File: config.mk
export PLATFORM = asap7
export DESIGN_NAME = multichannel_fan_ctrl
export DESIGN_NICKNAME = d
export VERILOG_FILES = /design/src/rtl/multichannel_fan_ctrl.sv
export SDC_FILE = /design/constraint.sdc
export NUM_CORES = 1
export LEC_CHECK = 0
export ABC_CLOCK_PERIOD_IN_PS = 1100
export BUFFER_PORTS_ARGS = -buffer_cell BUFx2_ASAP7_75t_R
export CAP_MARGIN = 25
export CORE_ASPECT_RATIO = 1.25
export CORE_MARGIN = 2
export CORE_UTILIZATION = 63
export CORNER = BC
export CTS_BUF_LIST = BUFx4_ASAP7_75t_R
export CTS_CLUSTER_DIAMETER = 10
export DETAILED_ROUTE_END_ITERATION = 16
export MAX_ROUTING_LAYER = M5
export PLACE_DENSITY_LB_ADDON = 0.15
export SYNTH_ARGS = -nofsm -noshare
export SYNTH_HDL_FRONTEND = slang
export SYNTH_SLANG_ARGS = --single-unit
File: constraint.sdc
# times in ps, capacitances in fF
create_clock -name clk_i -period 1100 [get_ports clk_i]
set_input_delay 275 -clock clk_i [delete_from_list [all_inputs] [get_ports clk_i]]
set_output_delay 275 -clock clk_i [all_outputs]
set_load 2 [all_outputs]
File: src/rtl/multichannel_fan_ctrl.sv
// Multi-channel fan controller: shared incremental PI datapath + per-fan PWM.
// Optional FANCTRL_ANTIWINDUP_EN clamps the integrator to the actuator range.
module multichannel_fan_ctrl #(
  parameter int CHANNELS      = 4,
  parameter int ADC_BITWIDTH  = 8,
  parameter int COEF_BITWIDTH = 12,
  parameter int FRAC_BITWIDTH = 6,
  parameter int PWM_BITWIDTH  = 8
) (
  input  logic                             clk_i,
  input  logic                             rst_i,
  input  logic                             sample_en_i,
  input  logic [CHANNELS*ADC_BITWIDTH-1:0] adc_value_i,
  input  logic [CHANNELS*ADC_BITWIDTH-1:0] set_value_i,
  input  logic [COEF_BITWIDTH-1:0]         b2_i,
  input  logic [COEF_BITWIDTH-1:0]         b0_i,
  input  logic [PWM_BITWIDTH-1:0]          pwm_period_i,
  input  logic [PWM_BITWIDTH-1:0]          pwm_min_i,
  output logic                             busy_o,
  output logic                             done_o,
  output logic [CHANNELS*PWM_BITWIDTH-1:0] duty_o,
  output logic [CHANNELS-1:0]              pwm_o
);

  localparam int E_W    = ADC_BITWIDTH + 1;
  localparam int ACC_W  = PWM_BITWIDTH + FRAC_BITWIDTH + 2;
  localparam int PROD_W = COEF_BITWIDTH + E_W;
  localparam int SUM_W  = ((PROD_W > ACC_W) ? PROD_W : ACC_W) + 2;
  localparam int D_W    = ACC_W - FRAC_BITWIDTH;
  localparam int CH_W   = (CHANNELS > 1) ? $clog2(CHANNELS) : 1;

  localparam logic signed [ACC_W-1:0] A_MAX = {1'b0, {(ACC_W-1){1'b1}}};
  localparam logic signed [ACC_W-1:0] A_MIN = {1'b1, {(ACC_W-1){1'b0}}};

  typedef enum logic [2:0] {
    S_IDLE, S_ERR, S_MULA, S_MULB, S_WB, S_DONE
  } state_t;

  state_t                           r_state;
  logic [CH_W-1:0]                  r_ch;
  logic signed [E_W-1:0]            r_e;
  logic signed [PROD_W-1:0]         r_pa;
  logic signed [PROD_W-1:0]         r_pb;
  logic signed [ACC_W-1:0]          r_acc   [CHANNELS];
  logic signed [E_W-1:0]            r_eprev [CHANNELS];
  logic [CHANNELS*PWM_BITWIDTH-1:0] r_duty;
  logic                             r_busy;
  logic                             r_done;

  logic [PWM_BITWIDTH-1:0]          r_cnt;
  logic [CHANNELS*PWM_BITWIDTH-1:0] r_dact;
  logic [CHANNELS-1:0]              r_pwm;

  logic [ADC_BITWIDTH-1:0]   w_adc;
  logic [ADC_BITWIDTH-1:0]   w_set;
  logic signed [E_W-1:0]     w_e;
  logic signed [COEF_BITWIDTH-1:0] w_b2;
  logic signed [COEF_BITWIDTH-1:0] w_b0;
  logic signed [SUM_W-1:0]   w_sum;
  logic signed [ACC_W-1:0]   w_sat;
  logic signed [ACC_W-1:0]   w_acc_new;
  logic signed [D_W-1:0]     w_q;
  logic signed [D_W-1:0]     w_per;
  logic [PWM_BITWIDTH-1:0]   w_clamp;
  logic [PWM_BITWIDTH-1:0]   w_duty;
  logic                      w_last;

  assign w_b2 = b2_i;
  assign w_b0 = b0_i;
  assign w_last = (r_ch == CH_W'(CHANNELS - 1));

  // Error, accumulator update, saturation and duty shaping for channel r_ch
  always_comb begin
    w_adc = adc_value_i[int'(r_ch)*ADC_BITWIDTH +: ADC_BITWIDTH];
    w_set = set_value_i[int'(r_ch)*ADC_BITWIDTH +: ADC_BITWIDTH];
    w_e   = $signed({1'b0, w_adc}) - $signed({1'b0, w_set});
    w_sum = SUM_W'(r_acc[r_ch]) + SUM_W'(r_pa) + SUM_W'(r_pb);
    if (w_sum > SUM_W'(A_MAX)) begin
      w_sat = A_MAX;
    end else if (w_sum < SUM_W'(A_MIN)) begin
      w_sat = A_MIN;
    end else begin
      w_sat = w_sum[ACC_W-1:0];
    end
    w_acc_new = w_sat;
`ifdef FANCTRL_ANTIWINDUP_EN
    if (w_sat < 0) begin
      w_acc_new = '0;
    end else if (w_sat > $signed({2'b00, pwm_period_i,
                                  {FRAC_BITWIDTH{1'b0}}})) begin
      w_acc_new = $signed({2'b00, pwm_period_i, {FRAC_BITWIDTH{1'b0}}});
    end
`endif
    w_q   = w_acc_new[ACC_W-1:FRAC_BITWIDTH];
    w_per = $signed({2'b00, pwm_period_i});
    if (w_q < 0) begin
      w_clamp = '0;
    end else if (w_q > w_per) begin
      w_clamp = pwm_period_i;
    end else begin
      w_clamp = w_q[PWM_BITWIDTH-1:0];
    end
    w_duty = w_clamp;
    if (w_clamp != '0 && w_clamp < pwm_min_i) begin
      w_duty = (pwm_min_i > pwm_period_i) ? pwm_period_i : pwm_min_i;
    end
  end

  // Sequencer: walks every channel through ERR/MULA/MULB/WB per strobe
  always_ff @(posedge clk_i) begin
    if (rst_i) begin
      r_state <= S_IDLE;
      r_ch    <= '0;
      r_e     <= '0;
      r_pa    <= '0;
      r_pb    <= '0;
      r_duty  <= '0;
      r_busy  <= 1'b0;
      r_done  <= 1'b0;
      for (int c = 0; c < CHANNELS; c++) begin
        r_acc[c]   <= '0;
        r_eprev[c] <= '0;
      end
    end else begin
      r_done <= 1'b0;
      unique case (r_state)
        S_IDLE: begin
          if (sample_en_i) begin
            r_state <= S_ERR;
            r_ch    <= '0;
            r_busy  <= 1'b1;
          end
        end
        S_ERR: begin
          r_e     <= w_e;
          r_state <= S_MULA;
        end
        S_MULA: begin
          r_pa    <= PROD_W'(w_b2) * PROD_W'(r_e);
          r_state <= S_MULB;
        end
        S_MULB: begin
          r_pb    <= PROD_W'(w_b0) * PROD_W'(r_eprev[r_ch]);
          r_state <= S_WB;
        end
        S_WB: begin
          r_acc[r_ch]   <= w_acc_new;
          r_eprev[r_ch] <= r_e;
          r_duty[int'(r_ch)*PWM_BITWIDTH +: PWM_BITWIDTH] <= w_duty;
          if (w_last) begin
            r_state <= S_DONE;
            r_done  <= 1'b1;
          end else begin
            r_ch    <= r_ch + CH_W'(1);
            r_state <= S_ERR;
          end
        end
        S_DONE: begin
          r_state <= S_IDLE;
          r_busy  <= 1'b0;
        end
        default: r_state <= S_IDLE;
      endcase
    end
  end

  // Shared PWM counter; duties are reloaded only at the wrap
  always_ff @(posedge clk_i) begin
    if (rst_i) begin
      r_cnt  <= '0;
      r_dact <= '0;
      r_pwm  <= '0;
    end else if (pwm_period_i == '0) begin
      r_cnt <= '0;
      r_pwm <= '0;
    end else begin
      if (r_cnt >= pwm_period_i - PWM_BITWIDTH'(1)) begin
        r_cnt  <= '0;
        r_dact <= r_duty;
      end else begin
        r_cnt <= r_cnt + PWM_BITWIDTH'(1);
      end
      for (int c = 0; c < CHANNELS; c++) begin
        r_pwm[c] <= (r_cnt < r_dact[c*PWM_BITWIDTH +: PWM_BITWIDTH]);
      end
    end
  end

  assign busy_o = r_busy;
  assign done_o = r_done;
  assign duty_o = r_duty;
  assign pwm_o  = r_pwm;

endmodule

File: asap7_excerpts/config.mk
# Some lines of asap7/config.mk
# The design's config.mk overrides what is set with ?=.
export DONT_USE_CELLS          = *x1p*_ASAP7* *xp*_ASAP7*
export DONT_USE_CELLS          += SDF* ICG*
export MIN_ROUTING_LAYER       ?= M2
export MIN_CLK_ROUTING_LAYER   ?= M4
export MAX_ROUTING_LAYER       ?= M7
File: asap7_excerpts/tech.lef
# Some lines of asap7/lef/asap7_tech_1x_201209.lef
LAYER M2
  TYPE ROUTING ;
  DIRECTION HORIZONTAL ;
  WIDTH 0.018 ;
  PITCH 0.045 0.036 ;
END M2
LAYER M3
  TYPE ROUTING ;
  DIRECTION VERTICAL ;
  PITCH 0.036 ;
  WIDTH 0.018 ;
END M3
LAYER M4
  TYPE ROUTING ;
  DIRECTION HORIZONTAL ;
  PITCH 0.048 ;
  WIDTH 0.024 ;
END M4
LAYER M5
  TYPE ROUTING ;
  DIRECTION VERTICAL ;
  PITCH 0.048 ;
  WIDTH 0.024 ;
END M5
LAYER M6
  TYPE ROUTING ;
  DIRECTION HORIZONTAL ;
  PITCH 0.064 ;
  WIDTH 0.032 ;
END M6
LAYER M7
  TYPE ROUTING ;
  DIRECTION VERTICAL ;
  PITCH 0.064 ;
  WIDTH 0.032 ;
  TYPE ROUTING ;
  DIRECTION VERTICAL ;
END M7
# Some lines of asap7/lef/asap7sc7p5t_28_R_1x_220121a.lef
SITE asap7sc7p5t
  CLASS CORE ;
  SIZE 0.054 BY 0.270 ;
END asap7sc7p5t
File: asap7_excerpts/setRC.tcl
# Some lines of asap7/setRC.tcl
# kohm/um and fF/um, for estimates until the routed wires are extracted.
set_layer_rc -layer M2 -resistance 4.62311E-02 -capacitance 1.84542E-01
set_layer_rc -layer M3 -resistance 3.63251E-02 -capacitance 1.53955E-01
set_layer_rc -layer M4 -resistance 2.03083E-02 -capacitance 1.89434E-01
set_layer_rc -layer M5 -resistance 1.93005E-02 -capacitance 1.71593E-01
set_layer_rc -layer M6 -resistance 1.18619E-02 -capacitance 1.76146E-01
set_layer_rc -layer M7 -resistance 1.25311E-02 -capacitance 1.47030E-01
set_wire_rc -signal -resistance 3.23151E-02 -capacitance 1.73323E-01
set_wire_rc -clock -resistance 5.13971E-02 -capacitance 1.44549E-01
File: asap7_excerpts/cells.lib
/* An excerpt, not the whole library; the values are those that the flow read. It holds, for a
   selection of cell families, the type with the most instances after synthesis of the first run. It
   also covers part of the worst setup path after layout of the first run. Some of that path's arcs
   have their delay table, in full. Of an arc's conditions, only those that set its delay on the
   path are kept. All files have the units and conditions of the first. Everything else is left out.
   */
/* asap7/lib/NLDM/asap7sc7p5t_AO_RVT_FF_nldm_211120.lib.gz */
library (asap7sc7p5t_AO_RVT_FF_nldm_211120) {
  delay_model : table_lookup;
  capacitive_load_unit (1,ff);
  leakage_power_unit : "1pW";
  time_unit : "1ps";
  voltage_unit : "1V";
  nom_temperature : 0;
  nom_voltage : 0.77;
  operating_conditions (PVT_0P77V_0C) {
    process : 1;
    temperature : 0;
    voltage : 0.77;
  }
  lu_table_template (delay_template_7x7_x1) {
    variable_1 : input_net_transition;
    variable_2 : total_output_net_capacitance;
  }
  cell (AO21x1_ASAP7_75t_R) {
    area : 0.08748;
    leakage_power () {
      value : 82.0151;
    }
    pin (Y) {
      direction : output;
      function : "(A1 * A2) + (B)";
    }
    pin (A1) {
      direction : input;
      capacitance : 0.620008;
    }
    pin (A2) {
      direction : input;
      capacitance : 0.634173;
    }
    pin (B) {
      direction : input;
      capacitance : 0.634463;
    }
  }
  cell (AO221x1_ASAP7_75t_R) {
    area : 0.1458;
    pin (Y) {
      direction : output;
      function : "(A1 * A2) + (B1 * B2) + (C)";
      timing () {
        related_pin : "A2";
        timing_sense : positive_unate;
        timing_type : combinational;
        when : "(A1 * B1 * !B2 * !C)";
        cell_fall (delay_template_7x7_x1) {
          index_1 ("5, 10, 20, 40, 80, 160, 320");
          index_2 ("0.72, 1.44, 2.88, 5.76, 11.52, 23.04, 46.08");
          values ( \
            "21.0933, 23.6517, 27.9157, 35.3164, 49.0035, 75.7447, 129.001", \
            "22.137, 24.7101, 28.9707, 36.3736, 50.0616, 76.8032, 130.061", \
            "23.9489, 26.5192, 30.7742, 38.1771, 51.867, 78.6031, 131.856", \
            "26.7711, 29.3771, 33.7197, 41.1648, 54.886, 81.6487, 134.89", \
            "30.9819, 33.7368, 38.1696, 45.7578, 59.5989, 86.4039, 139.685", \
            "37.1949, 40.1259, 44.7884, 52.5769, 66.5494, 93.4264, 146.737", \
            "46.2832, 49.5504, 54.7185, 62.9216, 77.1772, 104.123, 157.52" \
          );
        }
      }
    }
    pin (A1) {
      direction : input;
      capacitance : 0.524398;
    }
    pin (A2) {
      direction : input;
      capacitance : 0.490212;
    }
    pin (B1) {
      direction : input;
      capacitance : 0.570435;
    }
    pin (B2) {
      direction : input;
      capacitance : 0.537586;
    }
    pin (C) {
      direction : input;
      capacitance : 0.534412;
    }
  }
}
/* asap7/lib/NLDM/asap7sc7p5t_INVBUF_RVT_FF_nldm_220122.lib.gz */
library (asap7sc7p5t_INVBUF_RVT_FF_nldm_211120) {
  cell (INVx1_ASAP7_75t_R) {
    area : 0.04374;
    leakage_power () {
      value : 32.6162;
    }
    pin (Y) {
      direction : output;
      function : "!A";
    }
    pin (A) {
      direction : input;
      capacitance : 0.683716;
    }
  }
}
/* asap7/lib/NLDM/asap7sc7p5t_OA_RVT_FF_nldm_211120.lib.gz */
library (asap7sc7p5t_OA_RVT_FF_nldm_211120) {
  lu_table_template (delay_template_7x7_x1) {
    variable_1 : input_net_transition;
    variable_2 : total_output_net_capacitance;
  }
  cell (OAI21x1_ASAP7_75t_R) {
    area : 0.11664;
    pin (Y) {
      direction : output;
      function : "(!A1 * !A2) + (!B)";
      timing () {
        related_pin : "A1";
        timing_sense : negative_unate;
        timing_type : combinational;
        cell_fall (delay_template_7x7_x1) {
          index_1 ("5, 10, 20, 40, 80, 160, 320");
          index_2 ("0.72, 1.44, 2.88, 5.76, 11.52, 23.04, 46.08");
          values ( \
            "5.76011, 7.29546, 10.2493, 16.0363, 27.5401, 50.4655, 96.3125", \
            "6.50992, 8.20331, 11.2231, 17.0461, 28.5725, 51.5101, 97.3531", \
            "7.56468, 9.48916, 12.9308, 18.9553, 30.5535, 53.5439, 99.3023", \
            "8.97011, 11.4134, 15.4485, 22.4005, 34.5899, 57.5673, 103.347", \
            "10.5055, 13.7112, 18.9404, 27.3377, 41.3182, 65.6091, 111.536", \
            "11.6569, 15.9235, 22.8045, 33.9155, 51.1717, 79.2584, 127.177", \
            "11.543, 17.2271, 26.591, 41.3114, 63.7565, 98.2684, 155.139" \
          );
        }
      }
    }
    pin (A1) {
      direction : input;
      capacitance : 1.23921;
    }
    pin (A2) {
      direction : input;
      capacitance : 1.07892;
    }
    pin (B) {
      direction : input;
      capacitance : 1.37889;
    }
  }
}
/* asap7/lib/NLDM/asap7sc7p5t_SIMPLE_RVT_FF_nldm_211120.lib.gz */
library (asap7sc7p5t_SIMPLE_RVT_FF_nldm_250407) {
  cell (AND2x2_ASAP7_75t_R) {
    area : 0.08748;
    cell_leakage_power : 91.3895;
    leakage_power () {
      value : 91.3895;
    }
    pin (Y) {
      direction : output;
      function : "(A * B)";
    }
    pin (A) {
      direction : input;
      capacitance : 0.565527;
    }
    pin (B) {
      direction : input;
      capacitance : 0.577011;
    }
  }
  cell (FAx1_ASAP7_75t_R) {
    area : 0.20412;
    cell_leakage_power : 145.43;
    leakage_power () {
      value : 145.43;
    }
    pin (CON) {
      direction : output;
      function : "(!A * !B) + (!A * !CI) + (!B * !CI)";
    }
    pin (SN) {
      direction : output;
      function : "(A * B * !CI) + (A * !B * CI) + (!A * B * CI) + (!A * !B * !CI)";
    }
    pin (A) {
      direction : input;
      capacitance : 2.04328;
    }
    pin (B) {
      direction : input;
      capacitance : 2.24198;
    }
    pin (CI) {
      direction : input;
      capacitance : 1.65129;
    }
  }
}
/* asap7/lib/NLDM/asap7sc7p5t_SEQ_RVT_FF_nldm_220123.lib */
library (asap7sc7p5t_SEQ_RVT_FF_nldm_220123) {
  cell (DFFHQNx1_ASAP7_75t_R) {
    area : 0.2916;
    leakage_power () {
      value : 150.698;
    }
    pin (QN) {
      direction : output;
      function : "IQN";
    }
    pin (CLK) {
      direction : input;
      capacitance : 0.52201;
    }
    pin (D) {
      direction : input;
      capacitance : 0.62135;
    }
    ff (IQN,IQNN) {
      clocked_on : "CLK";
      next_state : "!D";
    }
  }
}
---- Word-level counts from Yosys, hierarchy flattened ----
Memories as Yosys holds them, arrays and structs flattened. A register that Yosys moved wholly into a read port is not among the register bits.
Index checks and enable logic that the tools add are counted.
storage, ports and cells
  RAM bits ................................ 100
  output and inout port bits .............. 38
  word-level logic and storage cells ...... 92
  memories kept ........................... 2
  bits in registers ....................... 134
  input port bits ......................... 107
memory list
  name     words  bits a word  read ports  clocked after memory_dff  write ports  line  text
  r_acc    4      16           1           1                         4            44    logic signed [ACC_W-1:0] r_acc [CHANNELS];
  r_eprev  4      9            1           1                         4            45    logic signed [E_W-1:0] r_eprev [CHANNELS];
cells by class
  shift operators ......................... 4
  add/sub/neg operators ................... 7
  magnitude comparators ................... 11
  muxes and demuxes ....................... 31
  equal/unequal tests ..................... 8
  bitwise gates (word level) .............. 2
  multiply operators ...................... 2
  reductions and logical operators ........ 14
operator list
  kind                       number
  $shiftx A32 B6 Y8          2
  $mux W16                   3
  $mul A12 B9 Y21            2
  $lt A8 B8 Y1               5
  $neg A5 Y33                1
  $shift A8 B33 Y32 const A  1
  $shiftx A8 B33 Y32         1
  $bwmux W32                 1
  $mux W8                    4
  $add A22 B21 Y23           1
  $gt A23 B16 Y1 const B     1
  $lt A23 B16 Y1 const B     1
  $add A16 B21 Y22           1
  $mux W2                    8
  $reduce_or A16 Y1          1
  $pmux W3 S5                1
  $gt A10 B9 Y1              1
  $lt A10 B1 Y1 const B      1
  $mux W1                    9
  $mux W9                    1
  $reduce_or A9 Y1           1
  $sub A8 B8 Y9              1
  $add A8 B1 Y8 const B      1
  $ge A8 B8 Y1               1
  21 further kinds           29

---- Logic depth before layout (Yosys ltp) ----
Gate-level depths: netlist of the first run.
  word-level depth ........................ 13
  depth in mapped cells ................... 39

---- Worst setup path before layout of the first run ----
No wires, ideal clock.
  kind .................................... input-to-reg
  start point ............................. input port b2_i[1]
  end point ............................... register r_pa[19]
  setup slack ............................. 167.3 ps
  library setup time ...................... 15.2 ps
  buffers on the path ..................... 1
  cell stages on the path ................. 31
  required time ........................... 1084.8 ps
  data arrival time ....................... 917.5 ps
  cell sequence ........................... BUFx2 AND2x2 FAx1 INVx1 FAx1 INVx1 FAx1 INVx1 FAx1 FAx1 INVx1 FAx1 FAx1 OA21x2 OA21x2 OR3x1 OA21x2 OA21x2 OA21x2 OR3x1 OA21x2 OA21x2 OAI21x1 AO21x1 FAx1 INVx1 FAx1 INVx1 FAx1 FAx1 OA211x2
on the way
  word-level cells in the longest chain between the ends .. 1
ends and longest elaborated chain
  element               line  text
  from (decl)           15    input logic [COEF_BITWIDTH-1:0] b2_i,
  $mul A12 B9 Y21       139   r_pa <= PROD_W'(w_b2) * PROD_W'(r_e);
  to (signal assigned)  139
  to (decl)             42    logic signed [PROD_W-1:0] r_pa;
No other way between the ends.
A chain may end at the register's enable or synchronous reset.

---- Cells and area after synthesis of the first run, for the excerpt's cell types ----
cells by type
  cell              number  area (um^2)
  INVx1             470     20.558
  AND2x2            255     22.307
  DFFHQNx1          236     68.818
  FAx1              200     40.824
  AO21x1            162     14.172
  OAI21x1           45      5.249
  AO221x1           6       0.875
  other types (47)  1319    147.812
  total             2693    320.614

---- Slew, load and delay along the final worst setup path of the first run ----
Loads are pin plus wire capacitance. Wire resistance can move a delay away from a plain table lookup.
launch
  kind .................................... reg-to-reg
  clock arrival at the launching flip-flop .. 70.4 ps
arc by arc
  cell           timing arc  edge in and out  input wire delay (ps)  slew at the input (ps)  load capacitance (fF)  arc delay (ps)
  DFFHQNx1       CLK -> QN   rise -> rise     0.0                    13.5                    0.70                   36.2
  BUFx3          A -> Y      rise -> rise     0.0                    12.2                    24.33                  30.1
  INVx1          A -> Y      rise -> fall     8.4                    61.9                    1.29                   14.0
  OA211x2        C -> Y      fall -> fall     0.1                    18.5                    1.40                   31.3
  NOR2x1         A -> Y      fall -> rise     0.1                    11.0                    6.52                   22.5
  INVx1          A -> Y      rise -> fall     2.1                    43.7                    7.01                   30.8
  FAx1           CI -> SN    fall -> fall     0.4                    43.5                    7.21                   116.8
  XOR2x2         A -> Y      fall -> fall     0.7                    144.0                   3.34                   48.7
  NAND2x1        A -> Y      fall -> rise     0.2                    16.8                    3.77                   19.9
  OAI21x1        A1 -> Y     rise -> fall     0.3                    28.9                    1.53                   10.5
  AO221x1        A2 -> Y     fall -> fall     0.2                    13.5                    2.20                   27.5
  AO21x1         B -> Y      fall -> fall     0.1                    16.4                    3.17                   24.0
  (+2 left out)  n/a         n/a              n/a                    n/a                     n/a                    n/a
  BUFx3          A -> Y      rise -> rise     0.0                    9.3                     24.87                  29.0
  INVx2          A -> Y      rise -> fall     1.9                    58.7                    11.35                  28.9
  OA211x2        A1 -> Y     fall -> fall     2.0                    43.2                    1.75                   30.7
  INVx1          A -> Y      fall -> rise     0.2                    12.0                    0.68                   6.9
  AND4x1         A -> Y      rise -> rise     0.0                    7.7                     9.13                   43.8
  NOR3x2         A -> Y      rise -> fall     1.9                    62.4                    18.81                  43.7
  OAI21x1        A1 -> Y     fall -> rise     3.0                    66.6                    5.21                   36.0
  OA211x2        A2 -> Y     rise -> rise     0.3                    48.1                    1.24                   27.8
  OA211x2        B -> Y      rise -> rise     0.1                    10.2                    2.03                   22.2
  AOI211x1       A2 -> Y     rise -> fall     0.1                    12.2                    13.84                  64.7
  NAND2x1        A -> Y      fall -> rise     3.8                    139.0                   3.30                   44.9
  AO32x2         A3 -> Y     rise -> rise     0.8                    51.0                    0.73                   24.7
end of the path
  data arrival time ....................... 995.1 ps
  required time ........................... 1163.0 ps
  setup slack ............................. 168.0 ps

==> impl_metrics.env, run 1 <==
export IMPL_status="finished clean"
export IMPL_seqCellArea_sq_um=68.83
export IMPL_cts_tree="done"
export IMPL_insertedDiodeCount=0
export IMPL_hold_end="r_acc[2][6]$_SDFFCE_PN0P_"
export IMPL_path_clk_slew_ps=14
export IMPL_num_io_pins=145
export IMPL_setup_tns_ps=0
export IMPL_max_slew_margin_pct=29.14
export IMPL_period_minus_slack_ps=932.0
export IMPL_postCtsHoldBufs=0
export IMPL_dieArea_sq_um=706.5
export IMPL_core_area_sq_um=499.0
export IMPL_post_route_period_util_pct=84.73
export IMPL_syn_inst=2693
export IMPL_numPortBuffers=144
export IMPL_critical_path_buf_inv_count=6
export IMPL_rrSetupSlack_ps=168
export IMPL_vias=22640
export IMPL_drv_cap=0
export IMPL_dr_first_iter_drc_count=593
export IMPL_holdCritStartpoint="r_acc[2][6]$_SDFFCE_PN0P_"
export IMPL_fp_row_count=92
export IMPL_finalSetupViolations=0
export IMPL_syn_area_per_cell_sq_um=0.1191
export IMPL_powerDensity_mw_per_mm2=3706
export IMPL_critPathTopFamily="compound AO/OA/AOI/OAI gates"
export IMPL_rr_worst_depth=25
export IMPL_whs_path_depth=1
export IMPL_postCtsSetupRepairBufs=0
export IMPL_die_x_um=24.18
export IMPL_wl_per_cell_um=2.373
export IMPL_skew_ps=6.545
export IMPL_firstDrtPassIters=6
export IMPL_cpPeakStageDelay_ps=117
export IMPL_totalWireLength_mm=6.945
export IMPL_worstPathMaxFanout=28
export IMPL_drc=0
export IMPL_clk_latency_ps=72
export IMPL_critical_path_class="flop to flop"
export IMPL_viasPerCell=7.733
export IMPL_layout_commonest_cell="INVx1"
export IMPL_cp_arrival_ps=995
export IMPL_die_h_um=29.22
export IMPL_ys_flop_type="DFFHQNx1"
export IMPL_netlist_area_leader_share_pct=21.46
export IMPL_preCtsSetupSlack_ps=98.23
export IMPL_clock_path_buffers=3
export IMPL_cp_common_cell="OA211x2"
export IMPL_grt_overflow=0
export IMPL_yosysUniqueCellTypes=54
export IMPL_worst_pin_slew_ps=226.8
export IMPL_cts_num_sinks=236
export IMPL_hold_path_class="flop to flop"
export IMPL_layout_common_cells="INVx1, AND2x2, DFFHQNx1"
export IMPL_cp_slowest_cell="FAx1"
export IMPL_critPathCaptureType="flop"
export IMPL_cts_buffers=39
export IMPL_start_kind="flop"
export IMPL_dp_hpwl_mm=5.496
export IMPL_fin_ws_ps=168.0
export IMPL_finalMaxSlewViolations=0
export IMPL_grt_usage_pct=15.14
export IMPL_synth_top_area_cell="DFFHQNx1"
export IMPL_leakagePower_nw=243.7
export IMPL_syn_to_final_growth_pct=3.270
export IMPL_synthTopCellsByArea="DFFHQNx1, FAx1, AND2x2"
export IMPL_async_reset_ff_share_pct=0
export IMPL_clock_root_buffer="BUFx4"
export IMPL_grt_start_max_net_pins=96
export IMPL_final_hold_violation_count=0
export IMPL_layout_nets=3021
export IMPL_grt_pass1_wl_mm=10.94
export IMPL_fillers=2688
export IMPL_gp_congestion=0.6833
export IMPL_initial_core_util_pct=64.25
export IMPL_synth_area_sq_um=320.6
export IMPL_cts_resized=0
export IMPL_ys_seq_elements=236
export IMPL_cp_data_required_time_ps=1163
export IMPL_multi_input_area_sq_um=217.4
export IMPL_grt_pass1_vias=21410
export IMPL_grt_setup_unrepaired="no"
export IMPL_peakVddDrop_mv=2.304
export IMPL_ys_warnings_count=1
export IMPL_h_tree_depth=2
export IMPL_synth_seq_area_share_pct=21.46
export IMPL_reg2reg_to="duty_o[18]$_SDFFE_PP0P_"
export IMPL_syn_num_nets=3000
export IMPL_ant_nets=0
export IMPL_drive_above_1_share_pct=39.41
export IMPL_max_freq_mhz=1073
==> synthesized netlist by cell type, types with 3 or more instances <==
cell type	number
NAND2x1	129
OA211x2	134
XNOR2x1	8
AO221x1	6
NOR3x1	5
AO211x2	4
OR4x1	26
AO32x2	7
BUFx2	158
AO21x2	3
OAI22x1	94
BUFx4f	3
DFFHQNx1	236
AOI21x1	13
AO22x1	15
AND4x1	16
AND3x1	57
AND2x2	255
AO21x1	162
XNOR2x2	117
BUFx6f	8
OA21x2	83
OR3x2	3
OR3x1	59
OAI21x1	45
NOR2x1	89
OR5x1	5
FAx1	200
BUFx3	4
OA22x2	9
NAND3x1	3
MAJx2	85
XOR2x2	57
OR2x2	79
INVx1	470
OA222x2	3
AO32x1	18
AOI22x1	4
AND4x2	4
==> cell families (layout without fill, tap and decap cells) <==
group                      Yosys count  in the layout  share of synthesized area (%)
AOI/OAI and AO/OA                  608            608                          21.78
xor gates and xnor gates           182            182                          9.141
adders and majority gates          285            285                          16.21
buffers and inverters              646            696                          10.72
DFF                                236            236                          21.46
and+or+nand+nor                    736            736                          20.68
==> flip-flops by register name (all words and copies together) (netlist names), named ones only <==
| register | cells |
|---|---|
| r_ch | 2 |
| r_dact | 32 |
| r_cnt | 8 |
| duty_o | 32 |
| r_e | 9 |
| r_state | 3 |
| r_pa | 21 |
| r_pb | 21 |
| pwm_o | 4 |
| r_eprev | 36 |
| r_acc | 64 |
| done_o | 1 |
| busy_o | 1 |
==> final cells by class <==
class                   instances  share of cell area, %
flip-flops and latches        236                  20.79
clock inverters                 9                 0.1761
clock buffers                  61                  1.880
inverters                     471                  6.231
repair buffers                155                  3.637
multi-input cells            1811                  65.67
well taps                     184                  1.621
==> per-layer routing <==
layer / GRT usage, % / wire length [um] / up-vias / part of all wire [%]
M7: - / 0 / - / 0
M2: 23.82 / 2227 / 12730 / 32
M5: 2.755 / 249 / 0 / 3.6
M6: - / 0 / 0 / 0
M4: 1.717 / 585 / 188 / 8.4
M1: - / - / 8374 / -
M3: 27.33 / 3882 / 1347 / 56
==> power breakdown <==
| part | internal [mW] | switching, mW | total (mW) | leakage [nW] |
|---|---|---|---|---|
| Clock | 0.134 | 0.121 | 0.255 | 5.00 |
| Sequential | 0.334 | 0.0120 | 0.346 | 38.9 |
| Combinational | 0.275 | 0.351 | 0.626 | 200 |
==> worst max path at each step <==
stage             from                      end  depth (start not counted)
2_1_floorplan  b2_i[1]    r_pa[19]$_SDFFE_PP0P_                         31
3_3_place_gp   b2_i[2]    r_pa[19]$_SDFFE_PP0P_                         31
3_5_place_dp   b2_i[2]    r_pa[19]$_SDFFE_PP0P_                         31
4_1_cts        b2_i[2]    r_pa[19]$_SDFFE_PP0P_                         31
5_1_grt           flop  duty_o[18]$_SDFFE_PP0P_                         25
6_report          flop  duty_o[18]$_SDFFE_PP0P_                         25
==> worst reg2reg max path: stages, from the launching register on <==
cell and delay (ps):
DFFHQNx1 36, BUFx3 30, INVx1 22, OA211x2 31, NOR2x1 23, INVx1 33
FAx1 117, XOR2x2 49, NAND2x1 20, OAI21x1 11, AO221x1 28, AO21x1 24
OAI21x1 59, AO21x1 24, BUFx3 29, INVx2 31, OA211x2 33, INVx1 7
AND4x1 44, NOR3x2 46, OAI21x1 39, OA211x2 28, OA211x2 22, AOI211x1 65
NAND2x1 49, AO32x2 26
==> per-stage QoR <==
stage	power, mW	instances	hold slack [ps]	instance area, sq um	util [%]
CTS	1.224	2926	35.28	330.8	66.30
global route	1.257	2927	36.14	331.1	66.35
floorplan	0.9351	2693	33.93	320.6	-
detailed placement	0.9791	2856	34.96	324.0	64.94
finish	1.227	2927	35.45	331.1	66.35
global placement	0.9728	2854	34.74	323.5	64.83
Power figures use the tool's default switching activity.
==> inputs of run 2 (changes only) <==
Settings changed: ABC_CLOCK_PERIOD_IN_PS 1100 to 915.
Clock period 1100 ps to 915 ps, I/O delays scaled along.
==> impl_metrics.env, run 2 (synthesis gave the netlist of run 1 again) <==
export IMPL_peakVddDrop_mv=1.762
export IMPL_fp_row_count=92
export IMPL_clock_root_buffer="BUFx4"
export IMPL_cp_data_required_time_ps=976
export IMPL_fillers=2743
export IMPL_dp_hpwl_mm=5.595
export IMPL_grt_pass1_wl_mm=11.06
export IMPL_post_route_period_util_pct=94.83
export IMPL_top_regs="r_acc x64, r_eprev x36"
export IMPL_leakagePower_nw=247.3
export IMPL_wl_per_cell_um=2.359
export IMPL_finalSetupViolations=0
export IMPL_die_h_um=29.22
export IMPL_status="finished clean"
export IMPL_worstPathMaxFanout=29
export IMPL_drive_above_1_share_pct=40.19
export IMPL_core_area_sq_um=499.0
export IMPL_critPathCaptureType="flop"
export IMPL_critical_path_class="flop to flop"
export IMPL_start_kind="flop"
export IMPL_cts_buffers=39
export IMPL_gp_congestion=0.7088
export IMPL_numPortBuffers=144
export IMPL_num_io_pins=145
export IMPL_clk_latency_ps=72
export IMPL_drc=0
export IMPL_ant_nets=0
export IMPL_grt_usage_pct=15.30
export IMPL_drv_cap=0
export IMPL_grt_pass1_vias=21610
export IMPL_path_cells="BUFx3 > NAND2x1 > OA211x2 > AO21x1 > FAx1 > XNOR2x1 > OR4x1 > OR2x2 > AO21x1 > OA211x2 > XNOR2x1 > OR5x1 > AO21x1 > AO21x1 > XNOR2x2 > AND3x1 > AND4x1 > NOR3x2 > OAI21x1 > OA211x2 > OA211x2 > AO211x2 > OR2x2 > AO32x1"
export IMPL_dieArea_sq_um=706.5
export IMPL_layout_nets=3060
export IMPL_viasPerCell=7.628
export IMPL_largest_register_ffs=64
export IMPL_firstDrtPassIters=4
export IMPL_regMostFlops="r_acc"
export IMPL_critPathTopFamily="compound AO/OA/AOI/OAI gates"
export IMPL_postCtsHoldBufs=0
export IMPL_cts_tree="done"
export IMPL_insertedDiodeCount=0
export IMPL_cp_slowest_cell="FAx1"
export IMPL_dr_first_iter_drc_count=625
export IMPL_grt_overflow=0
export IMPL_finalMaxSlewViolations=0
export IMPL_critical_path_buf_inv_count=1
export IMPL_dpl_cell_area_sq_um=327.2
export IMPL_powerDensity_mw_per_mm2=4446
export IMPL_holdCritStartpoint="r_acc[2][3]$_SDFFCE_PN0P_"
export IMPL_skew_ps=6.095
export IMPL_vias=22590
export IMPL_setup_tns_ps=0
export IMPL_cpPeakStageDelay_ps=89
export IMPL_die_x_um=24.18
export IMPL_layout_commonest_cell="INVx1"
export IMPL_clock_path_buffers=3
export IMPL_period_minus_slack_ps=867.7
export IMPL_grt_setup_unrepaired="no"
export IMPL_hold_path_class="flop to flop"
export IMPL_initial_core_util_pct=64.25
export IMPL_final_hold_violation_count=0
export IMPL_totalWireLength_mm=6.986
export IMPL_stdcell_area_sq_um=334.3
export IMPL_syn_to_final_growth_pct=4.275
export IMPL_layout_common_cells="INVx1, AND2x2, DFFHQNx1"
export IMPL_worst_pin_slew_ps=225.1
export IMPL_h_tree_depth=2
export IMPL_cp_arrival_ps=929
export IMPL_max_freq_mhz=1153
export IMPL_max_slew_margin_pct=29.65
export IMPL_path_clk_slew_ps=14
export IMPL_cts_num_sinks=236
export IMPL_grt_start_max_net_pins=96
-- run 2: final cells by class --
class                           count  area (sq um)  share of cell area (%)
Clock buffer                       57         5.817                   1.740
Clock inverter                      8        0.5249                  0.1570
Inverter                          471         20.65                   6.175
Multi-Input combinational cell   1811         217.4                   65.03
Sequential cell                   236         68.83                   20.59
Tap cell                          184         5.365                   1.605
Timing Repair Buffer              194         15.72                   4.701
-- run 2: metal layers --
layer	routed length (um)	up-vias	track usage (%)	share of wire, %
M6	0	0	-	0
M1	-	8447	-	-
M5	246	0	2.650	3.5
M3	3915	1307	27.75	56
M7	0	-	-	0
M2	2247	12650	24.23	32
M4	577	184	1.549	8.3
-- run 2: through the flow --
step / utilization, % / hold slack [ps] / worst slack, ps / power (mW) / instances
3_5_place_dp: 65.58 / 34.94 / -11.66 / 1.184 / 2889
2_1_floorplan: - / 33.93 / 28.57 / 1.124 / 2693
5_1_grt: 67.00 / 36.09 / 20.87 / 1.524 / 2961
3_3_place_gp: 65.38 / 34.73 / -2.327 / 1.174 / 2885
6_report: 67.00 / 35.16 / 47.34 / 1.486 / 2961
4_1_cts: 66.85 / 35.25 / 7.728 / 1.466 / 2954
-- run 2: path summary, 6_finish.rpt --
check / slack (ps) / to / cells past startpoint
min reg2reg: 35 / r_acc[2][3]$_SDFFCE_PN0P_ / 1
max reg2reg: 47 / duty_o[17]$_SDFFE_PP0P_ / 24
max: 47 / duty_o[17]$_SDFFE_PP0P_ / 24
min: 35 / r_acc[2][3]$_SDFFCE_PN0P_ / 1
-- run 2: timing repair --
| item | 4_1_cts | 5_1_grt |
|---|---|---|
| setup buffers | 0 | 7 |
| endpoints found under the setup margin | 0 | 22 |
| gates resized for setup | 0 | 1 |
-- run 2: where the power goes --
group / internal (mW) / switching [mW]
clock: 0.150 / 0.146
sequential: 0.402 / 0.0121
combinational: 0.350 / 0.427
total: 0.902 / 0.585
==> inputs of run 3 (changes only) <==
Settings changed: BUFFER_PORTS_ARGS -buffer_cell BUFx2_ASAP7_75t_R to unset, CORE_UTILIZATION 63 to 65, DONT_BUFFER_PORTS set to 1, GPL_TIMING_DRIVEN set to 0.
==> impl_metrics.env, run 3 (synthesis gave the netlist of run 1 again) <==
export IMPL_status="finished clean"
export IMPL_dp_cells=2875
export IMPL_post_route_period_util_pct=96.51
export IMPL_reg2reg_to="duty_o[9]$_SDFFE_PP0P_"
export IMPL_powerDensity_mw_per_mm2=4520
export IMPL_seqCellArea_sq_um=68.82
export IMPL_finalMaxSlewViolations=0
export IMPL_initial_core_util_pct=66.02
export IMPL_peakVddDrop_mv=1.982
export IMPL_rrSetupSlack_ps=32
export IMPL_layout_nets=3048
export IMPL_clk_latency_ps=72
export IMPL_die_x_um=23.86
export IMPL_insertedDiodeCount=0
export IMPL_period_minus_slack_ps=883.1
export IMPL_grt_pass1_wl_mm=11.34
export IMPL_dieArea_sq_um=688.0
export IMPL_drv_cap=0
export IMPL_cp_arrival_ps=945
export IMPL_critPathCaptureType="flop"
export IMPL_critical_path_class="flop to flop"
export IMPL_cts_num_sinks=236
export IMPL_p_total_mw=1.506
export IMPL_leakagePower_nw=248.4
export IMPL_wl_per_cell_um=2.464
export IMPL_dp_hpwl_mm=6.038
export IMPL_syn_to_final_growth_pct=3.902
export IMPL_hold_end="r_acc[2][4]$_SDFFCE_PN0P_"
export IMPL_clock_root_buffer="BUFx4"
export IMPL_grt_start_max_net_pins=12
export IMPL_h_tree_depth=2
export IMPL_ant_nets=0
export IMPL_final_hold_violation_count=0
export IMPL_num_io_pins=145
export IMPL_hold_path_class="flop to flop"
export IMPL_max_slew_margin_pct=65.62
export IMPL_rr_worst_depth=33
export IMPL_regMostFlops="r_acc"
export IMPL_grt_overflow=0
export IMPL_fp_row_count=91
export IMPL_cts_tree="done"
export IMPL_worst_pin_slew_ps=110.0
export IMPL_gp_congestion=0.7071
export IMPL_holdCritStartpoint="r_acc[2][4]$_SDFFCE_PN0P_"
export IMPL_start_kind="flop"
export IMPL_max_freq_mhz=1132
export IMPL_worstPathMaxFanout=19
export IMPL_cp_slowest_cell="FAx1"
export IMPL_finalSetupViolations=0
export IMPL_multi_input_area_sq_um=217.4
export IMPL_die_h_um=28.83
export IMPL_path_clk_slew_ps=14
export IMPL_largest_register_ffs=64
export IMPL_vias=22960
export IMPL_cpPeakStageDelay_ps=58
export IMPL_clock_path_buffers=3
export IMPL_fillers=2636
export IMPL_layout_commonest_cell="INVx1"
export IMPL_drc=0
export IMPL_layout_common_cells="INVx1, AND2x2, DFFHQNx1"
export IMPL_totalWireLength_mm=7.266
export IMPL_grt_setup_unrepaired="no"
export IMPL_dr_first_iter_drc_count=558
export IMPL_viasPerCell=7.786
export IMPL_cts_buffers=40
export IMPL_instances_no_fill=2949
export IMPL_cp_data_required_time_ps=977
export IMPL_grt_pass1_vias=22020
export IMPL_skew_ps=5.438
export IMPL_firstDrtPassIters=4
export IMPL_top_regs="r_acc x64, r_eprev x36"
export IMPL_grt_usage_pct=16.44
export IMPL_core_area_sq_um=485.6
export IMPL_whs_path_depth=1
export IMPL_drive_above_1_share_pct=39.90
export IMPL_numPortBuffers=0
==> run 3: changes by cell type in the layout (fill, tap and decap cells not counted), moves of 2 or more <==
cell,change
BUFx3,-31
BUFx4f,+3
BUFx4,+3
BUFx12f,-2
BUFx6f,+5
BUFx2,+12
==> run 3: routing by layer <==
layer | global-route usage (%) | wire length, um | vias up
M3 | 30.48 | 4117 | 1426
M4 | 2.552 | 679 | 212
M7 | - | 0 | -
M5 | 2.949 | 266 | 0
M1 | - | - | 8414
M6 | - | 0 | 0
M2 | 24.32 | 2202 | 12910
==> run 3: power breakdown <==
group          internal [mW]  total [mW]  switching (mW)  leakage (nW)
clock network          0.157       0.302           0.144          4.88
registers              0.402       0.407         0.00460          38.9
logic                  0.358       0.797           0.439           205
total                  0.917        1.51           0.588           248
==> run 3: repair_timing <==
action / in CTS / in global routing
setup endpoints to repair: 5 / 33
setup buffers: 1 / 6
gates cloned: 0 / 0
pin swaps: 1 / 4
hold buffers: 0 / 0
resized for setup: 0 / 2
==> run 3: area by class of cell <==
type                       count  area share, %
timing repair buffer           7         0.1838
multi-input combinational   1811          65.27
clock inverter                 8         0.1532
tap                          182          1.593
sequential                   236          20.66
clock buffer                  60          1.838
inverter                     471          6.193
buffer                       174          4.114
==> run 3: critical path: cells and delay by family, from the launching register on <==
kind / cells / cell delay (ps)
buf+inv: 9 / 237
flops: 1 / 47
compound gates: 13 / 294
xor+xnor: 2 / 31
fa+ha+maj: 3 / 112
simple gates: 6 / 129
==> run 3: stage by stage <==
stage	instance area (sq um)	hold WS [ps]	util (%)	setup TNS (ps)	setup slack, ps
final	333.1	35.43	68.60	0	31.95
after global routing	333.1	36.29	68.60	0	6.635
after CTS	332.6	35.35	68.50	0	2.948
after detailed placement	325.9	35.13	67.12	-121.0	-33.52
after global placement	325.9	34.66	67.12	-35.55	-16.91
after floorplan	320.6	33.93	-	0	28.57
==> run 3: worst max path at each step <==
stage          startpoint                       to  slack, ps  depth (start not counted)
2_1_floorplan     b2_i[1]    r_pa[19]$_SDFFE_PP0P_         29                         31
3_3_place_gp      b2_i[1]    r_pa[19]$_SDFFE_PP0P_        -17                         31
3_5_place_dp      b2_i[1]    r_pa[19]$_SDFFE_PP0P_        -34                         31
4_1_cts              flop  duty_o[18]$_SDFFE_PP0P_          3                         34
5_1_grt              flop    r_pb[20]$_SDFFE_PP0P_          7                         38
6_report             flop   duty_o[9]$_SDFFE_PP0P_         32                         33
